==> config.mk <==
export PLATFORM = ihp-sg13g2
export DESIGN_NAME = input_port
export DESIGN_NICKNAME = d
export VERILOG_FILES = /design/src/rtl/mano_io_pkg.sv /design/src/rtl/io_sync_fifo.sv /design/src/rtl/input_port.sv
export SDC_FILE = /design/constraint.sdc
export NUM_CORES = 1
export LEC_CHECK = 0
export BUFFER_PORTS_ARGS = -buffer_cell sg13g2_buf_2
export CAP_MARGIN = 0
export CORE_ASPECT_RATIO = 0.6
export CORE_UTILIZATION = 37
export CTS_CLUSTER_SIZE = 5
export DETAILED_ROUTE_END_ITERATION = 6
export PLACE_DENSITY = 0.54
export SLEW_MARGIN = 5
export SYNTH_ARGS = -nofsm -noshare
export SYNTH_HDL_FRONTEND = slang
export SYNTH_SLANG_ARGS = --single-unit
==> constraint.sdc <==
create_clock -name clock -period 1.3 [get_ports clock]
set_clock_uncertainty 0.05 [all_clocks]
set_input_delay 0 -clock clock [delete_from_list [all_inputs] [get_ports clock]]
set_output_delay 0 -clock clock [all_outputs]
set_load 0.02 [all_outputs]
==> src/rtl/mano_io_pkg.sv <==
// Shared types for the Mano-style I/O registers: character type, keyboard handshake states.
package mano_io_pkg;
   typedef logic [7:0] char_t;
   typedef enum logic {KBD_IDLE, KBD_ACK} kbd_state_e;
   localparam char_t CHAR_NONE = 8'h00;
endpackage

==> src/rtl/io_sync_fifo.sv <==
// Single-clock character FIFO; push/pop must already be qualified by the caller.
// The occupancy counter is the only full/empty source; the head reads CHAR_NONE when empty.
module io_sync_fifo
   import mano_io_pkg::*;
#(
   parameter int DEPTH = 4
) (
   input  logic                     clock,
   input  logic                     reset,
   input  logic                     push,
   input  logic                     pop,
   input  logic [7:0]               data_in,
   output logic [7:0]               head_out,
   output logic [$clog2(DEPTH):0]   count_out
);
   localparam int AW = $clog2(DEPTH);

   logic [7:0]    mem [DEPTH];
   logic [AW-1:0] wr_ptr;
   logic [AW-1:0] rd_ptr;

   // Storage carries no reset; stale entries are hidden by the count gate on the head.
   always_ff @(posedge clock) begin
      if (push)
         mem[wr_ptr] <= data_in;
   end

   always_ff @(posedge clock) begin
      if (reset) begin
         wr_ptr    <= '0;
         rd_ptr    <= '0;
         count_out <= '0;
      end else begin
         if (push)
            wr_ptr <= wr_ptr + 1'b1;
         if (pop)
            rd_ptr <= rd_ptr + 1'b1;
         case ({push, pop})
            2'b10:   count_out <= count_out + 1'b1;
            2'b01:   count_out <= count_out - 1'b1;
            default: count_out <= count_out;
         endcase
      end
   end

   assign head_out = (count_out != '0) ? mem[rd_ptr] : CHAR_NONE;
endmodule

==> src/rtl/input_port.sv <==
// Keyboard input register (INPR/FGI) with a 4-phase load/ack handshake feeding a FIFO.
// Define INPUT_IRQ_EN to add the ien_in/irq_out interrupt register.
module input_port
   import mano_io_pkg::*;
#(
   parameter int DEPTH = 4
) (
   input  logic                     clock,
   input  logic                     reset,
   input  logic [7:0]               data_in,
   input  logic                     load_in,
   output logic                     ack_out,
   output logic [7:0]               inpr_out,
   output logic                     fgi_out,
   input  logic                     clear_fgi_in,
   output logic [$clog2(DEPTH):0]   count_out
`ifdef INPUT_IRQ_EN
   ,
   input  logic                     ien_in,
   output logic                     irq_out
`endif
);
   localparam int CW = $clog2(DEPTH) + 1;

   kbd_state_e state;
   logic       full;
   logic       push;
   logic       pop;

   assign full    = (count_out == CW'(DEPTH));
   assign fgi_out = (count_out != '0);
   // Only IDLE may push, so a held load_in is taken exactly once.
   assign push    = (state == KBD_IDLE) && load_in && !full;
   assign pop     = clear_fgi_in && fgi_out;

   io_sync_fifo #(.DEPTH(DEPTH)) u_fifo (
      .clock     (clock),
      .reset     (reset),
      .push      (push),
      .pop       (pop),
      .data_in   (data_in),
      .head_out  (inpr_out),
      .count_out (count_out)
   );

   // ACK is held while full so the keyboard sees busy until a slot frees up.
   always_ff @(posedge clock) begin
      if (reset) begin
         state   <= KBD_IDLE;
         ack_out <= 1'b0;
      end else begin
         case (state)
            KBD_IDLE: if (push) begin
               state   <= KBD_ACK;
               ack_out <= 1'b1;
            end
            KBD_ACK: if (!load_in && !full) begin
               state   <= KBD_IDLE;
               ack_out <= 1'b0;
            end
            default: begin
               state   <= KBD_IDLE;
               ack_out <= 1'b0;
            end
         endcase
      end
   end

`ifdef INPUT_IRQ_EN
   always_ff @(posedge clock) begin
      if (reset)
         irq_out <= 1'b0;
      else
         irq_out <= fgi_out & ien_in;
   end
`endif
endmodule

==> results of run 1 <==
[power by group through the flow]
stage | Clock (mW) | Combinational [mW] | Sequential, mW
2_1_floorplan | 0 | 0.324 | 2.30
3_3_place_gp | 0 | 0.403 | 2.33
3_5_place_dp | 0 | 0.417 | 2.34
4_1_cts | 0.593 | 0.445 | 2.32
5_1_grt | 0.648 | 0.491 | 2.34
6_report | 0.578 | 0.442 | 2.31
[metrics by stage]
stage | setup slack (ns) | cell area, µm² | hold slack, ns | instances | util, %
finish | 0.116 | 4550 | 0.229 | 249 | 49.6
global placement | 0.200 | 4190 | 0.0818 | 223 | 45.7
global route | 0.0128 | 4550 | 0.221 | 249 | 49.6
detailed placement | 0.163 | 4190 | 0.0866 | 223 | 45.7
floorplan | 0.104 | 3960 | 0.0792 | 195 | -
CTS | 0.00135 | 4550 | 0.200 | 249 | 49.6
[metal layers]
| metal | vias to the layer above | wire [µm] | global-route usage (%) |
|---|---|---|---|
| Metal1 | 733 | - | - |
| Metal2 | 588 | 3290 | 12.7 |
| Metal4 | 0 | 0 | 0 |
| Metal5 | - | 0 | 0 |
| Metal3 | 0 | 2830 | 8.30 |
[synthesized netlist by cell type]
master | instances | area [µm²]
buf_4 | 1 | 14.5
o21ai_1 | 4 | 36.3
inv_1 | 6 | 32.7
nand2b_1 | 1 | 9.07
a221oi_1 | 1 | 14.5
nor4_2 | 1 | 21.8
buf_2 | 4 | 36.3
nor2_2 | 1 | 10.9
buf_1 | 4 | 29.0
a21oi_2 | 1 | 14.5
xor2_1 | 2 | 29.0
mux4_1 | 8 | 305
nand2_1 | 3 | 21.8
nor2b_1 | 1 | 9.07
or3_1 | 1 | 12.7
nand3b_1 | 1 | 12.7
nand3_1 | 6 | 54.4
tiehi | 1 | 7.26
and2_1 | 10 | 90.7
a21oi_1 | 9 | 81.6
nand4_1 | 1 | 10.9
nor2_1 | 6 | 43.5
and4_1 | 1 | 14.5
dfrbpq_1 | 43 | 2110
mux2_1 | 32 | 581
nand2b_2 | 1 | 14.5
nor4_1 | 1 | 10.9
a21o_1 | 1 | 12.7
xnor2_1 | 1 | 14.5
[worst max path at each step]
stage / from / to / slack, ns / cells after the start
2_1_floorplan: u_fifo.count_out[0]$_SDFFE_PP0P_ / u_fifo.mem[3][0]$_DFFE_PP_ / 0.10 / 4
3_3_place_gp: state$_SDFF_PP0_ / u_fifo.mem[1][7]$_DFFE_PP_ / 0.20 / 5
3_5_place_dp: state$_SDFF_PP0_ / u_fifo.mem[1][3]$_DFFE_PP_ / 0.16 / 5
4_1_cts: u_fifo.count_out[0]$_SDFFE_PP0P_ / inpr_out[6] / 0.001 / 5
5_1_grt: u_fifo.count_out[0]$_SDFFE_PP0P_ / inpr_out[1] / 0.01 / 5
6_report: u_fifo.count_out[0]$_SDFFE_PP0P_ / inpr_out[1] / 0.12 / 5
[timing repair]
| item | 4_1_cts | 5_1_grt |
|---|---|---|
| setup buffers | 0 | 0 |
| hold buffers | 12 | 0 |
| hold endpoints to repair | 36 | 0 |
| resized for setup | 0 | 2 |
| setup endpoints to repair | 0 | 5 |
[cell families after synthesis]
kind of cell | synth area share [%]
compound gates | 4.37
mux | 24.2
buf+inv | 3.08
other cells | 0.199
xor+xnor | 1.19
simple gates | 9.24
flops | 57.7
[final cells by class]
class                      instances  area (µm²)  area share (%)
timing repair buffer              49         515            11.3
multi-input combinational         94        1430            31.4
inverter                           6        32.7           0.717
tie                               43         312            6.86
clock inverter                     5        27.2           0.598
clock buffer                       9         131            2.87
sequential                        43        2110            46.3
[registers in the layout, indices dropped and copies added, names as in the netlist, named ones only]
register	flops
u_fifo.wr_ptr	2
u_fifo.mem	32
state	1
u_fifo.count_out	3
u_fifo.rd_ptr	2
ack_out	1
[critical path, stage by stage (launching register included)]
cell and delay (ns):
dfrbpq_1 0.19, buf_1 0.13, or3_2 0.25, buf_2 0.14, and2_1 0.09, buf_2 0.10
==> key figures, run 1 <==
Global route
  – Initial antenna violation count: 0
  – Vias in the first global route: about 1,500
  – Global-route wire length before repair: between 9000 and 10,000 µm
  – Overall Global Routing Usage: under 10%
  – Total grt overflow: 0
  – Largest net degree at the start of global routing: 9

Synthesis
  – Cells after Synth: 153
  – Syn avg cell area: around 24 µm²
  – Synthesized area: 3650 µm²
  – FF+latch count, synth: 43
  – Count of different cell masters after synthesis: 29
  – Total number of yosys warnings: 1
  – Post-synthesis sequential area ratio: around 58%

STA
  – # setup viols final: 0
  – TNS Setup: 0 ns
  – Tmin final: between 1 and 1.5 ns
  – RSZ-0062 raised after global routing: false
  – Least-Margin Pin Slew: between 0.2 and 0.3 ns
  – Max-fanout violation count: 0
  – Slew HR: between 80 and 90%
  – Fmax: about 840 MHz
  – Crit share post-route: 91.1%
  – Hold Vio Cnt, Final: 0
  – Pins Over Slew Limit: 0

Final layout
  – Commonest cells after routing, fill and taps aside: dfrbpq_1, tiehi, mux2_1
  – Final #Nets: about 260
  – Share of layout cells above drive strength 1: between 10% and 20%
  – Antenna cells: 0
  – Fill cells: between 500 and 600
  – Area grow syn2layout: 24.6%

Power and ir drop
  – Combinational power share: 13.3%
  – PwrDens: roughly 730 nW/µm²
  – Switching share of power: 17.5%
  – Internal power: around 2.7 mW
  – NetSw: about 0.58 mW
  – Pleak: about 310 nW
  – Clk pwr share: 17.4%
  – Sequential share of power: a little over two thirds
  – VDD IR-drop max: roughly 3500 µV
  – Final Power: roughly 3.3 mW

Floorplan
  – Die Width: 163 µm
  – N_taps: 0
  – Die ar.: 18,300 µm²
  – Rows: 19
  – Die height: 112 µm
  – Initial Utilization: between 30% and 40%
  – I/O pin total: 25
  – Core Footprint: 9170 µm²

Clocking
  – Clk slew on worst S/H paths: roughly 0.050 ns
  – Root buffer cell: buf_4
  – Worst skew pair latency: 0.23 ns
  – Clk buf depth: 2
  – TritonCTS clock tree: built
  – Cts bufs inserted: 9
  – H-tree levels: 3
  – Sink Count: 43

Min path
  – Hold_sp: reset
  – Hold path depth: 3
  – Hold EP: ack_out$_SDFFE_PP0P_
  – Min-delay worst type: input pin to flop

Setup path
  – CP Class: flop to primary output
  – Worst Reg-to-Reg Cells: 5
  – Reg2reg setup slack: approximately 0.17 ns
  – Worst Path Arrival: 1.13 ns
  – Critical Path Fanout Max: 8
  – Crit path required time: 1.25 ns
  – Worst setup SP type: flop
  – Crit Reg-Reg Endpoint: u_fifo.mem[2][4]$_DFFE_PP_
  – R2R Path Start: state$_SDFF_PP0_
  – Crit path capture type: primary output

Place
  – Placer Congestion: around 0.47
  – Post-DP HPWL: 4480 µm
  – Port buffer count: 24

Route
  – Antenna Nets Post-Route: 0
  – Wire length per cell: roughly 25 µm
  – Routed vias/inst: roughly 5.3
  – Initial DRT Pass Iterations: 3
  – Post-Route WL: between 6000 and 7000 µm
  – Via Count: 1,321
  – DRT iter0 DRCs: 45
  – DRC: 0

Outcome
  – Status: complete, no violations

Run
  – Max cap viols: 0
Note: power is estimated with default switching activity, not from simulation.
==> inputs of run 2 (changes only) <==
Settings changed: CORE_MARGIN set to 25.
==> run 2 against run 1 <==
  * Sequential power hardly changed
  * Sequential cell count is the same
  * Combinational power hardly changed
  * Clock-buffer cell count unchanged
  * Non-clock buffer count decreased by 1
  * Register-to-register slack lost 0.05 ns
  * Clock power decreased by 3%
  * Utilization decreased by 0.079 points
  * Total power fell by 0.34%
  * Critical path depth did not move
  * Largest power group unchanged
==> key figures, run 2 (synthesized netlist as in run 1, its figures left out) <==
Outcome
  – Status: complete, no violations (unchanged)

Run
  – Max cap viols: 0 (unchanged)

Global route
  – Largest net degree at the start of global routing: 9 (unchanged)
  – Global-route wire length before repair: 9940 µm (was 9960 µm)
  – Total grt overflow: 0 (unchanged)
  – Initial antenna violation count: 0 (unchanged)
  – Vias in the first global route: 1,483 (was 1,525)
  – Overall Global Routing Usage: 4.12% (was 5.13%)

Floorplan
  – Die height: 127 µm (was 112 µm)
  – N_taps: 0 (unchanged)
  – Initial Utilization: 39.8% (unchanged)
  – Core Footprint: 9170 µm² (unchanged)
  – Die Width: 178 µm (was 163 µm)
  – I/O pin total: 25 (unchanged)
  – Die ar.: 22,600 µm² (was 18,300 µm²)
  – Rows: 19 (unchanged)

Setup path
  – Worst Path Arrival: 1.24 ns (was 1.13 ns)
  – Crit path capture type: flop (was primary output)
  – CP Class: flop to flop (was flop to primary output)
  – CP Cell Sequence: nand2b_2 > a21oi_2 > nand3_1 > buf_1 > mux2_1 (was buf_1 > or3_2 > buf_2 > and2_1 > buf_2)
  – Worst Reg-to-Reg Cells: 5 (unchanged)
  – CP delay by family, top: simple AND/OR/NAND/NOR gates (was buffers and inverters)
  – Critical Path Fanout Max: 6 (was 8)
  – Slowest-stage cell, CP: dfrbpq_1 (was or3_2)
  – Worst setup SP type: flop (unchanged)
  – Crit path depth: 5 (unchanged)
  – Crit Reg-Reg Endpoint: u_fifo.mem[1][5]$_DFFE_PP_ (was u_fifo.mem[2][4]$_DFFE_PP_)
  – Max incr delay on CP: 0.20 ns (was 0.25 ns)
  – Reg2reg setup slack: 0.12 ns (was 0.17 ns)
  – Crit path required time: 1.36 ns (was 1.25 ns)
  – R2R Path Start: state$_SDFF_PP0_ (unchanged)
  – WP buf/inv: 1 (was 3)

STA
  – Crit share post-route: 90.8% (was 91.1%)
  – Fmax: 847 MHz (was 845 MHz)
  – Hold Vio Cnt, Final: 0 (unchanged)
  – RSZ-0062 raised after global routing: false (unchanged)
  – # setup viols final: 0 (unchanged)
  – TNS Setup: 0 ns (unchanged)
  – Tmin final: 1.18 ns (about the same)
  – Least-Margin Pin Slew: 0.295 ns (was 0.283 ns)
  – Pins Over Slew Limit: 0 (unchanged)
  – Max-fanout violation count: 0 (unchanged)
  – Slew HR: 88.2% (was 88.7%)

Route
  – DRC: 0 (unchanged)
  – Via Count: 1,301 (was 1,321)
  – DRT iter0 DRCs: 60 (was 45)
  – Initial DRT Pass Iterations: 4 (was 3)
  – Post-Route WL: 6350 µm (was 6130 µm)
  – Antenna Nets Post-Route: 0 (unchanged)
  – Routed vias/inst: 5.25 (was 5.31)
  – Wire length per cell: 25.6 µm (was 24.6 µm)

Clocking
  – Cts bufs inserted: 9 (unchanged)
  – TritonCTS clock tree: built (unchanged)
  – Postcts setup bufs: 0 (unchanged)
  – Clk slew on worst S/H paths: 0.04 ns (was 0.05 ns)
  – H-tree levels: 3 (unchanged)
  – Root buffer cell: buf_4 (unchanged)
  – Sink Count: 43 (unchanged)
  – Worst skew pair latency: 0.23 ns (about the same)
  – Clk buf depth: 2 (unchanged)

Power and ir drop
  – Pleak: 311 nW (was 315 nW)
  – VDD IR-drop max: 8090 µV (was 3510 µV)
  – PwrDens: 730 nW/µm² (was 732 nW/µm²)

Final layout
  – Antenna cells: 0 (unchanged)
  – Area grow syn2layout: 24.4% (was 24.6%)
  – Largest registers: u_fifo.mem: 32 flops, u_fifo.count_out: 3 flops (unchanged)
  – Final core occ: 49.6% (about the same)
  – Max reg flops: 32 (unchanged)
  – Final #Nets: 257 (was 258)
  – Multi-input gate area: 1430 µm² (unchanged)
  – Share of layout cells above drive strength 1: 16.9% (about the same)
  – Commonest cells after routing, fill and taps aside: dfrbpq_1, tiehi, mux2_1 (unchanged)
  – Fill cells: 534 (was 515)
  – Register Area: 2110 µm² (unchanged)
  – Most flops, register: u_fifo.mem (unchanged)

Min path
  – Hold EP: ack_out$_SDFFE_PP0P_ (unchanged)
  – Hold path depth: 3 (unchanged)
  – Hold_sp: reset (unchanged)
  – Min-delay worst type: input pin to flop (unchanged)

Place
  – Port buffer count: 24 (unchanged)
  – Post-DP HPWL: 4760 µm (was 4480 µm)
  – Placer Congestion: 0.481 (was 0.472)
run 2: cell types whose count changed in the layout (fill, tap and decap cells not counted), sizes merged:
cell,delta
buf,-1
run 2: worst max-delay path by stage:
| stage | startpoint | end | slack, ns |
|---|---|---|---|
| final | state$_SDFF_PP0_ | u_fifo.mem[1][5]$_DFFE_PP_ | 0.12 |
| after global routing | u_fifo.count_out[2]$_SDFFE_PP0P_ | inpr_out[0] | 0.04 |
| after CTS | u_fifo.count_out[2]$_SDFFE_PP0P_ | inpr_out[0] | 0.10 |
| after detailed placement | state$_SDFF_PP0_ | u_fifo.mem[1][1]$_DFFE_PP_ | 0.15 |
| after global placement | state$_SDFF_PP0_ | u_fifo.mem[1][6]$_DFFE_PP_ | 0.19 |
| after floorplan | u_fifo.count_out[0]$_SDFFE_PP0P_ | u_fifo.mem[3][0]$_DFFE_PP_ | 0.10 |
run 2: cell type report:
type / instances / area share, %
sequential: 43 / 46.3
multi-input combinational: 94 / 31.4
timing repair buffer: 48 / 11.2
tie: 43 / 6.87
clock buffer: 9 / 2.87
inverter: 6 / 0.719
clock inverter: 5 / 0.599
run 2: power by group:
part | switching (mW) | internal, mW | total, mW
combinational | 0.161 | 0.280 | 0.440
sequential | 0.112 | 2.20 | 2.32
clock | 0.297 | 0.266 | 0.563
run 2: worst min-delay path, delay by kind of cell:
kind | cells | cell delay, ns
buffers and inverters | 2 | 0.45
AO/OA/AOI/OAI | 1 | 0.03
run 2: what timing repair did:
item / in CTS / in global routing
endpoints found under the setup margin: 0 / 1
endpoints found under the hold margin: 36 / 0
hold buffers: 12 / 0
resized for setup: 0 / 1
run 2: metal layers:
| metal | global-route usage (%) | vias to the layer above | wire length (µm) |
|---|---|---|---|
| Metal5 | 0 | - | 0 |
| Metal4 | 0 | 0 | 0 |
| Metal3 | 7.03 | 0 | 3000 |
| Metal2 | 9.75 | 566 | 3350 |
| Metal1 | - | 735 | - |
run 2: stage by stage:
step	hold WS, ns	area [µm²]	setup WS, ns	std cells	power (mW)
final	0.231	4550	0.119	248	3.32
after global routing	0.231	4550	0.0444	248	3.47
after CTS	0.202	4540	0.103	248	3.35
after detailed placement	0.0877	4190	0.147	222	2.76
after global placement	0.0806	4190	0.192	222	2.74
after floorplan	0.0792	3960	0.104	195	2.62
==> inputs of run 3 (changes only) <==
==> constraint.sdc (replaced) <==
create_clock -name clock -period 1.3 [get_ports clock]
set_clock_uncertainty 0.05 [all_clocks]
set_input_delay 0.13 -clock clock [delete_from_list [all_inputs] [get_ports clock]]
set_output_delay 0.13 -clock clock [all_outputs]
set_load 0.02 [all_outputs]
==> run 3 against run 2 <==
  * Sequential share of layout area rose by 1.7 points
  * Worst setup slack got worse by 0.024 ns
  * Critical path type is now flop to primary output
  * Total power fell by 0.33%
  * Cell area fell by 3.6%
  * First-iteration DRC count fell by 42%
==> key figures, run 3 (synthesized netlist as in run 1, its figures left out) <==
Outcome
  – Status: complete, no violations (unchanged)

Route
  – Initial DRT Pass Iterations: 3 (was 4)
  – DRT iter0 DRCs: 35 (was 60)
  – Wire length per cell: 25.8 µm (was 25.6 µm)
  – Via Count: 1,254 (was 1,301)
  – DRC: 0 (unchanged)
  – Routed vias/inst: 5.27 (was 5.25)
  – Post-Route WL: 6150 µm (was 6350 µm)
  – Antenna Nets Post-Route: 0 (unchanged)

STA
  – Crit share post-route: 92.7% (was 90.8%)
  – Pins Over Slew Limit: 0 (unchanged)
  – RSZ-0062 raised after global routing: false (unchanged)
  – Fmax: 830 MHz (was 847 MHz)
  – Max-fanout violation count: 0 (unchanged)
  – Hold WS: 0.0648 ns (was 0.231 ns)
  – Tmin final: 1.21 ns (was 1.18 ns)
  – Least-Margin Pin Slew: 0.291 ns (was 0.295 ns)
  – TNS Setup: 0 ns (unchanged)
  – Hold Vio Cnt, Final: 0 (unchanged)
  – # setup viols final: 0 (unchanged)
  – Slew HR: 88.4% (was 88.2%)

Power and ir drop
  – VDD IR-drop max: 4980 µV (was 8090 µV)
  – Combinational power share: 12.8% (was 13.3%)
  – Final Power: 3.31 mW (was 3.32 mW)
  – Sequential share of power: 69.9% (was 69.8%)
  – Pleak: 320 nW (was 311 nW)
  – PwrDens: 755 nW/µm² (was 730 nW/µm²)
  – Switching share of power: 17.3% (was 17.2%)
  – Internal power: 2.73 mW (was 2.75 mW)
  – Clk pwr share: 17.3% (was 17.0%)
  – NetSw: 0.574 mW (was 0.570 mW)

Final layout
  – Share of layout cells above drive strength 1: 18.5% (was 16.9%)
  – Largest registers: u_fifo.mem: 32 flops, u_fifo.count_out: 3 flops (unchanged)
  – Final #Nets: 247 (was 257)
  – Most flops, register: u_fifo.mem (unchanged)
  – Antenna cells: 0 (unchanged)
  – Max reg flops: 32 (unchanged)
  – Commonest cells after routing, fill and taps aside: dfrbpq_1, tiehi, mux2_1 (unchanged)
  – Post-route cell area: 4380 µm² (was 4550 µm²)
  – Area grow syn2layout: 20.0% (was 24.4%)

Floorplan
  – Die height: 127 µm (unchanged)
  – Die ar.: 22,600 µm² (unchanged)
  – Die Width: 178 µm (unchanged)
  – Core Footprint: 9170 µm² (unchanged)
  – I/O pin total: 25 (unchanged)
  – Rows: 19 (unchanged)
  – N_taps: 0 (unchanged)
  – Initial Utilization: 39.8% (unchanged)

Setup path
  – Worst Path Arrival: 1.03 ns (was 1.24 ns)
  – Critical Path Fanout Max: 8 (was 6)
  – CP Class: flop to primary output (was flop to flop)
  – Worst setup SP type: flop (unchanged)
  – Crit path capture type: primary output (was flop)
  – Crit path required time: 1.12 ns (was 1.36 ns)
  – Worst Reg-to-Reg Cells: 5 (unchanged)

Global route
  – Global Route Metal4 Usage: 0% (unchanged)
  – Largest net degree at the start of global routing: 9 (unchanged)
  – Most used routing layer: Metal2 (unchanged)
  – Vias in the first global route: 1,429 (was 1,483)
  – GR Util Metal2: 9.10% (was 9.75%)
  – Global-route wire length before repair: 9500 µm (was 9940 µm)
  – Overall Global Routing Usage: 3.93% (was 4.12%)
  – Global Route Metal3 Usage: 6.84% (was 7.03%)
  – Total grt overflow: 0 (unchanged)
  – Initial antenna violation count: 0 (unchanged)

Clocking
  – H-tree levels: 3 (unchanged)
  – Worst skew pair latency: 0.23 ns (about the same)
  – Sink Count: 43 (unchanged)
  – Cts bufs inserted: 9 (unchanged)
  – Root buffer cell: buf_4 (unchanged)
  – Clk buf depth: 2 (unchanged)
  – TritonCTS clock tree: built (unchanged)
  – Clk slew on worst S/H paths: 0.04 ns (about the same)

Run
  – Max cap viols: 0 (unchanged)

Min path
  – Min-delay worst type: input pin to flop (unchanged)
  – Hold path depth: 2 (was 3)

Place
  – Port buffer count: 24 (unchanged)
  – Placer Congestion: 0.481 (unchanged)
  – Post-DP HPWL: 4570 µm (was 4760 µm)
  – Placed cell areas: 4190 µm² (unchanged)
-- run 3: cell count changes in the layout (fill, tap and decap cells not counted), sizes merged --
cell         previous run  this run
buf                    45        46
dlygate4sd3            12         1
-- run 3: final cells by class --
type | instances | area (µm²)
fillers | 531 | 4790
clock inverters | 5 | 27.2
tie cells | 43 | 312
clock buffers | 9 | 131
repair buffers | 38 | 345
multi-input cells | 94 | 1430
flip-flops and latches | 43 | 2110
inverters | 6 | 32.7
-- run 3: path summary, 6_finish.rpt --
path                              start                          to  slack, ns
max                                flop                 inpr_out[0]       0.09
min                          data_in[6]  u_fifo.mem[3][6]$_DFFE_PP_       0.06
min reg2reg  u_fifo.mem[3][5]$_DFFE_PP_  u_fifo.mem[3][5]$_DFFE_PP_       0.27
max reg2reg            state$_SDFF_PP0_  u_fifo.mem[1][5]$_DFFE_PP_       0.14
-- run 3: layer usage --
layer   up-vias  routed length, µm
Metal2      542               3120
Metal4        0                 10
Metal3        2               3020
Metal5        -                  0
Metal1      710                  -
-- run 3: critical path: stages, from the launching register on --
cell and delay, ns:
dfrbpq_1 0.19, buf_4 0.17, mux4_1 0.25, and2_1 0.09
buf_2 0.10
-- run 3: power by group through the flow --
| stage | Clock [mW] | Sequential [mW] | Combinational [mW] |
|---|---|---|---|
| 4_1_cts | 0.591 | 2.32 | 0.424 |
| 2_1_floorplan | 0 | 2.30 | 0.324 |
| 5_1_grt | 0.648 | 2.34 | 0.466 |
| 3_3_place_gp | 0 | 2.34 | 0.404 |
| 3_5_place_dp | 0 | 2.34 | 0.413 |
| 6_report | 0.571 | 2.31 | 0.423 |
-- run 3: timing repair --
item                                    in CTS  in global routing
gates resized for setup                      3                  0
hold buffers                                 1                  0
hold endpoints to repair                     4                  0
pin swaps                                    0                  1
endpoints found under the setup margin       5                  5
setup buffers                                0                  1
-- run 3: stage by stage --
| stage | std cells | setup slack, ns | util [%] |
|---|---|---|---|
| after floorplan | 195 | 0.104 | - |
| after global placement | 222 | 0.191 | 45.7 |
| after detailed placement | 222 | 0.159 | 45.7 |
| after CTS | 237 | 0.0358 | 47.7 |
| after global routing | 238 | 0.0191 | 47.8 |
| final | 238 | 0.0948 | 47.8 |
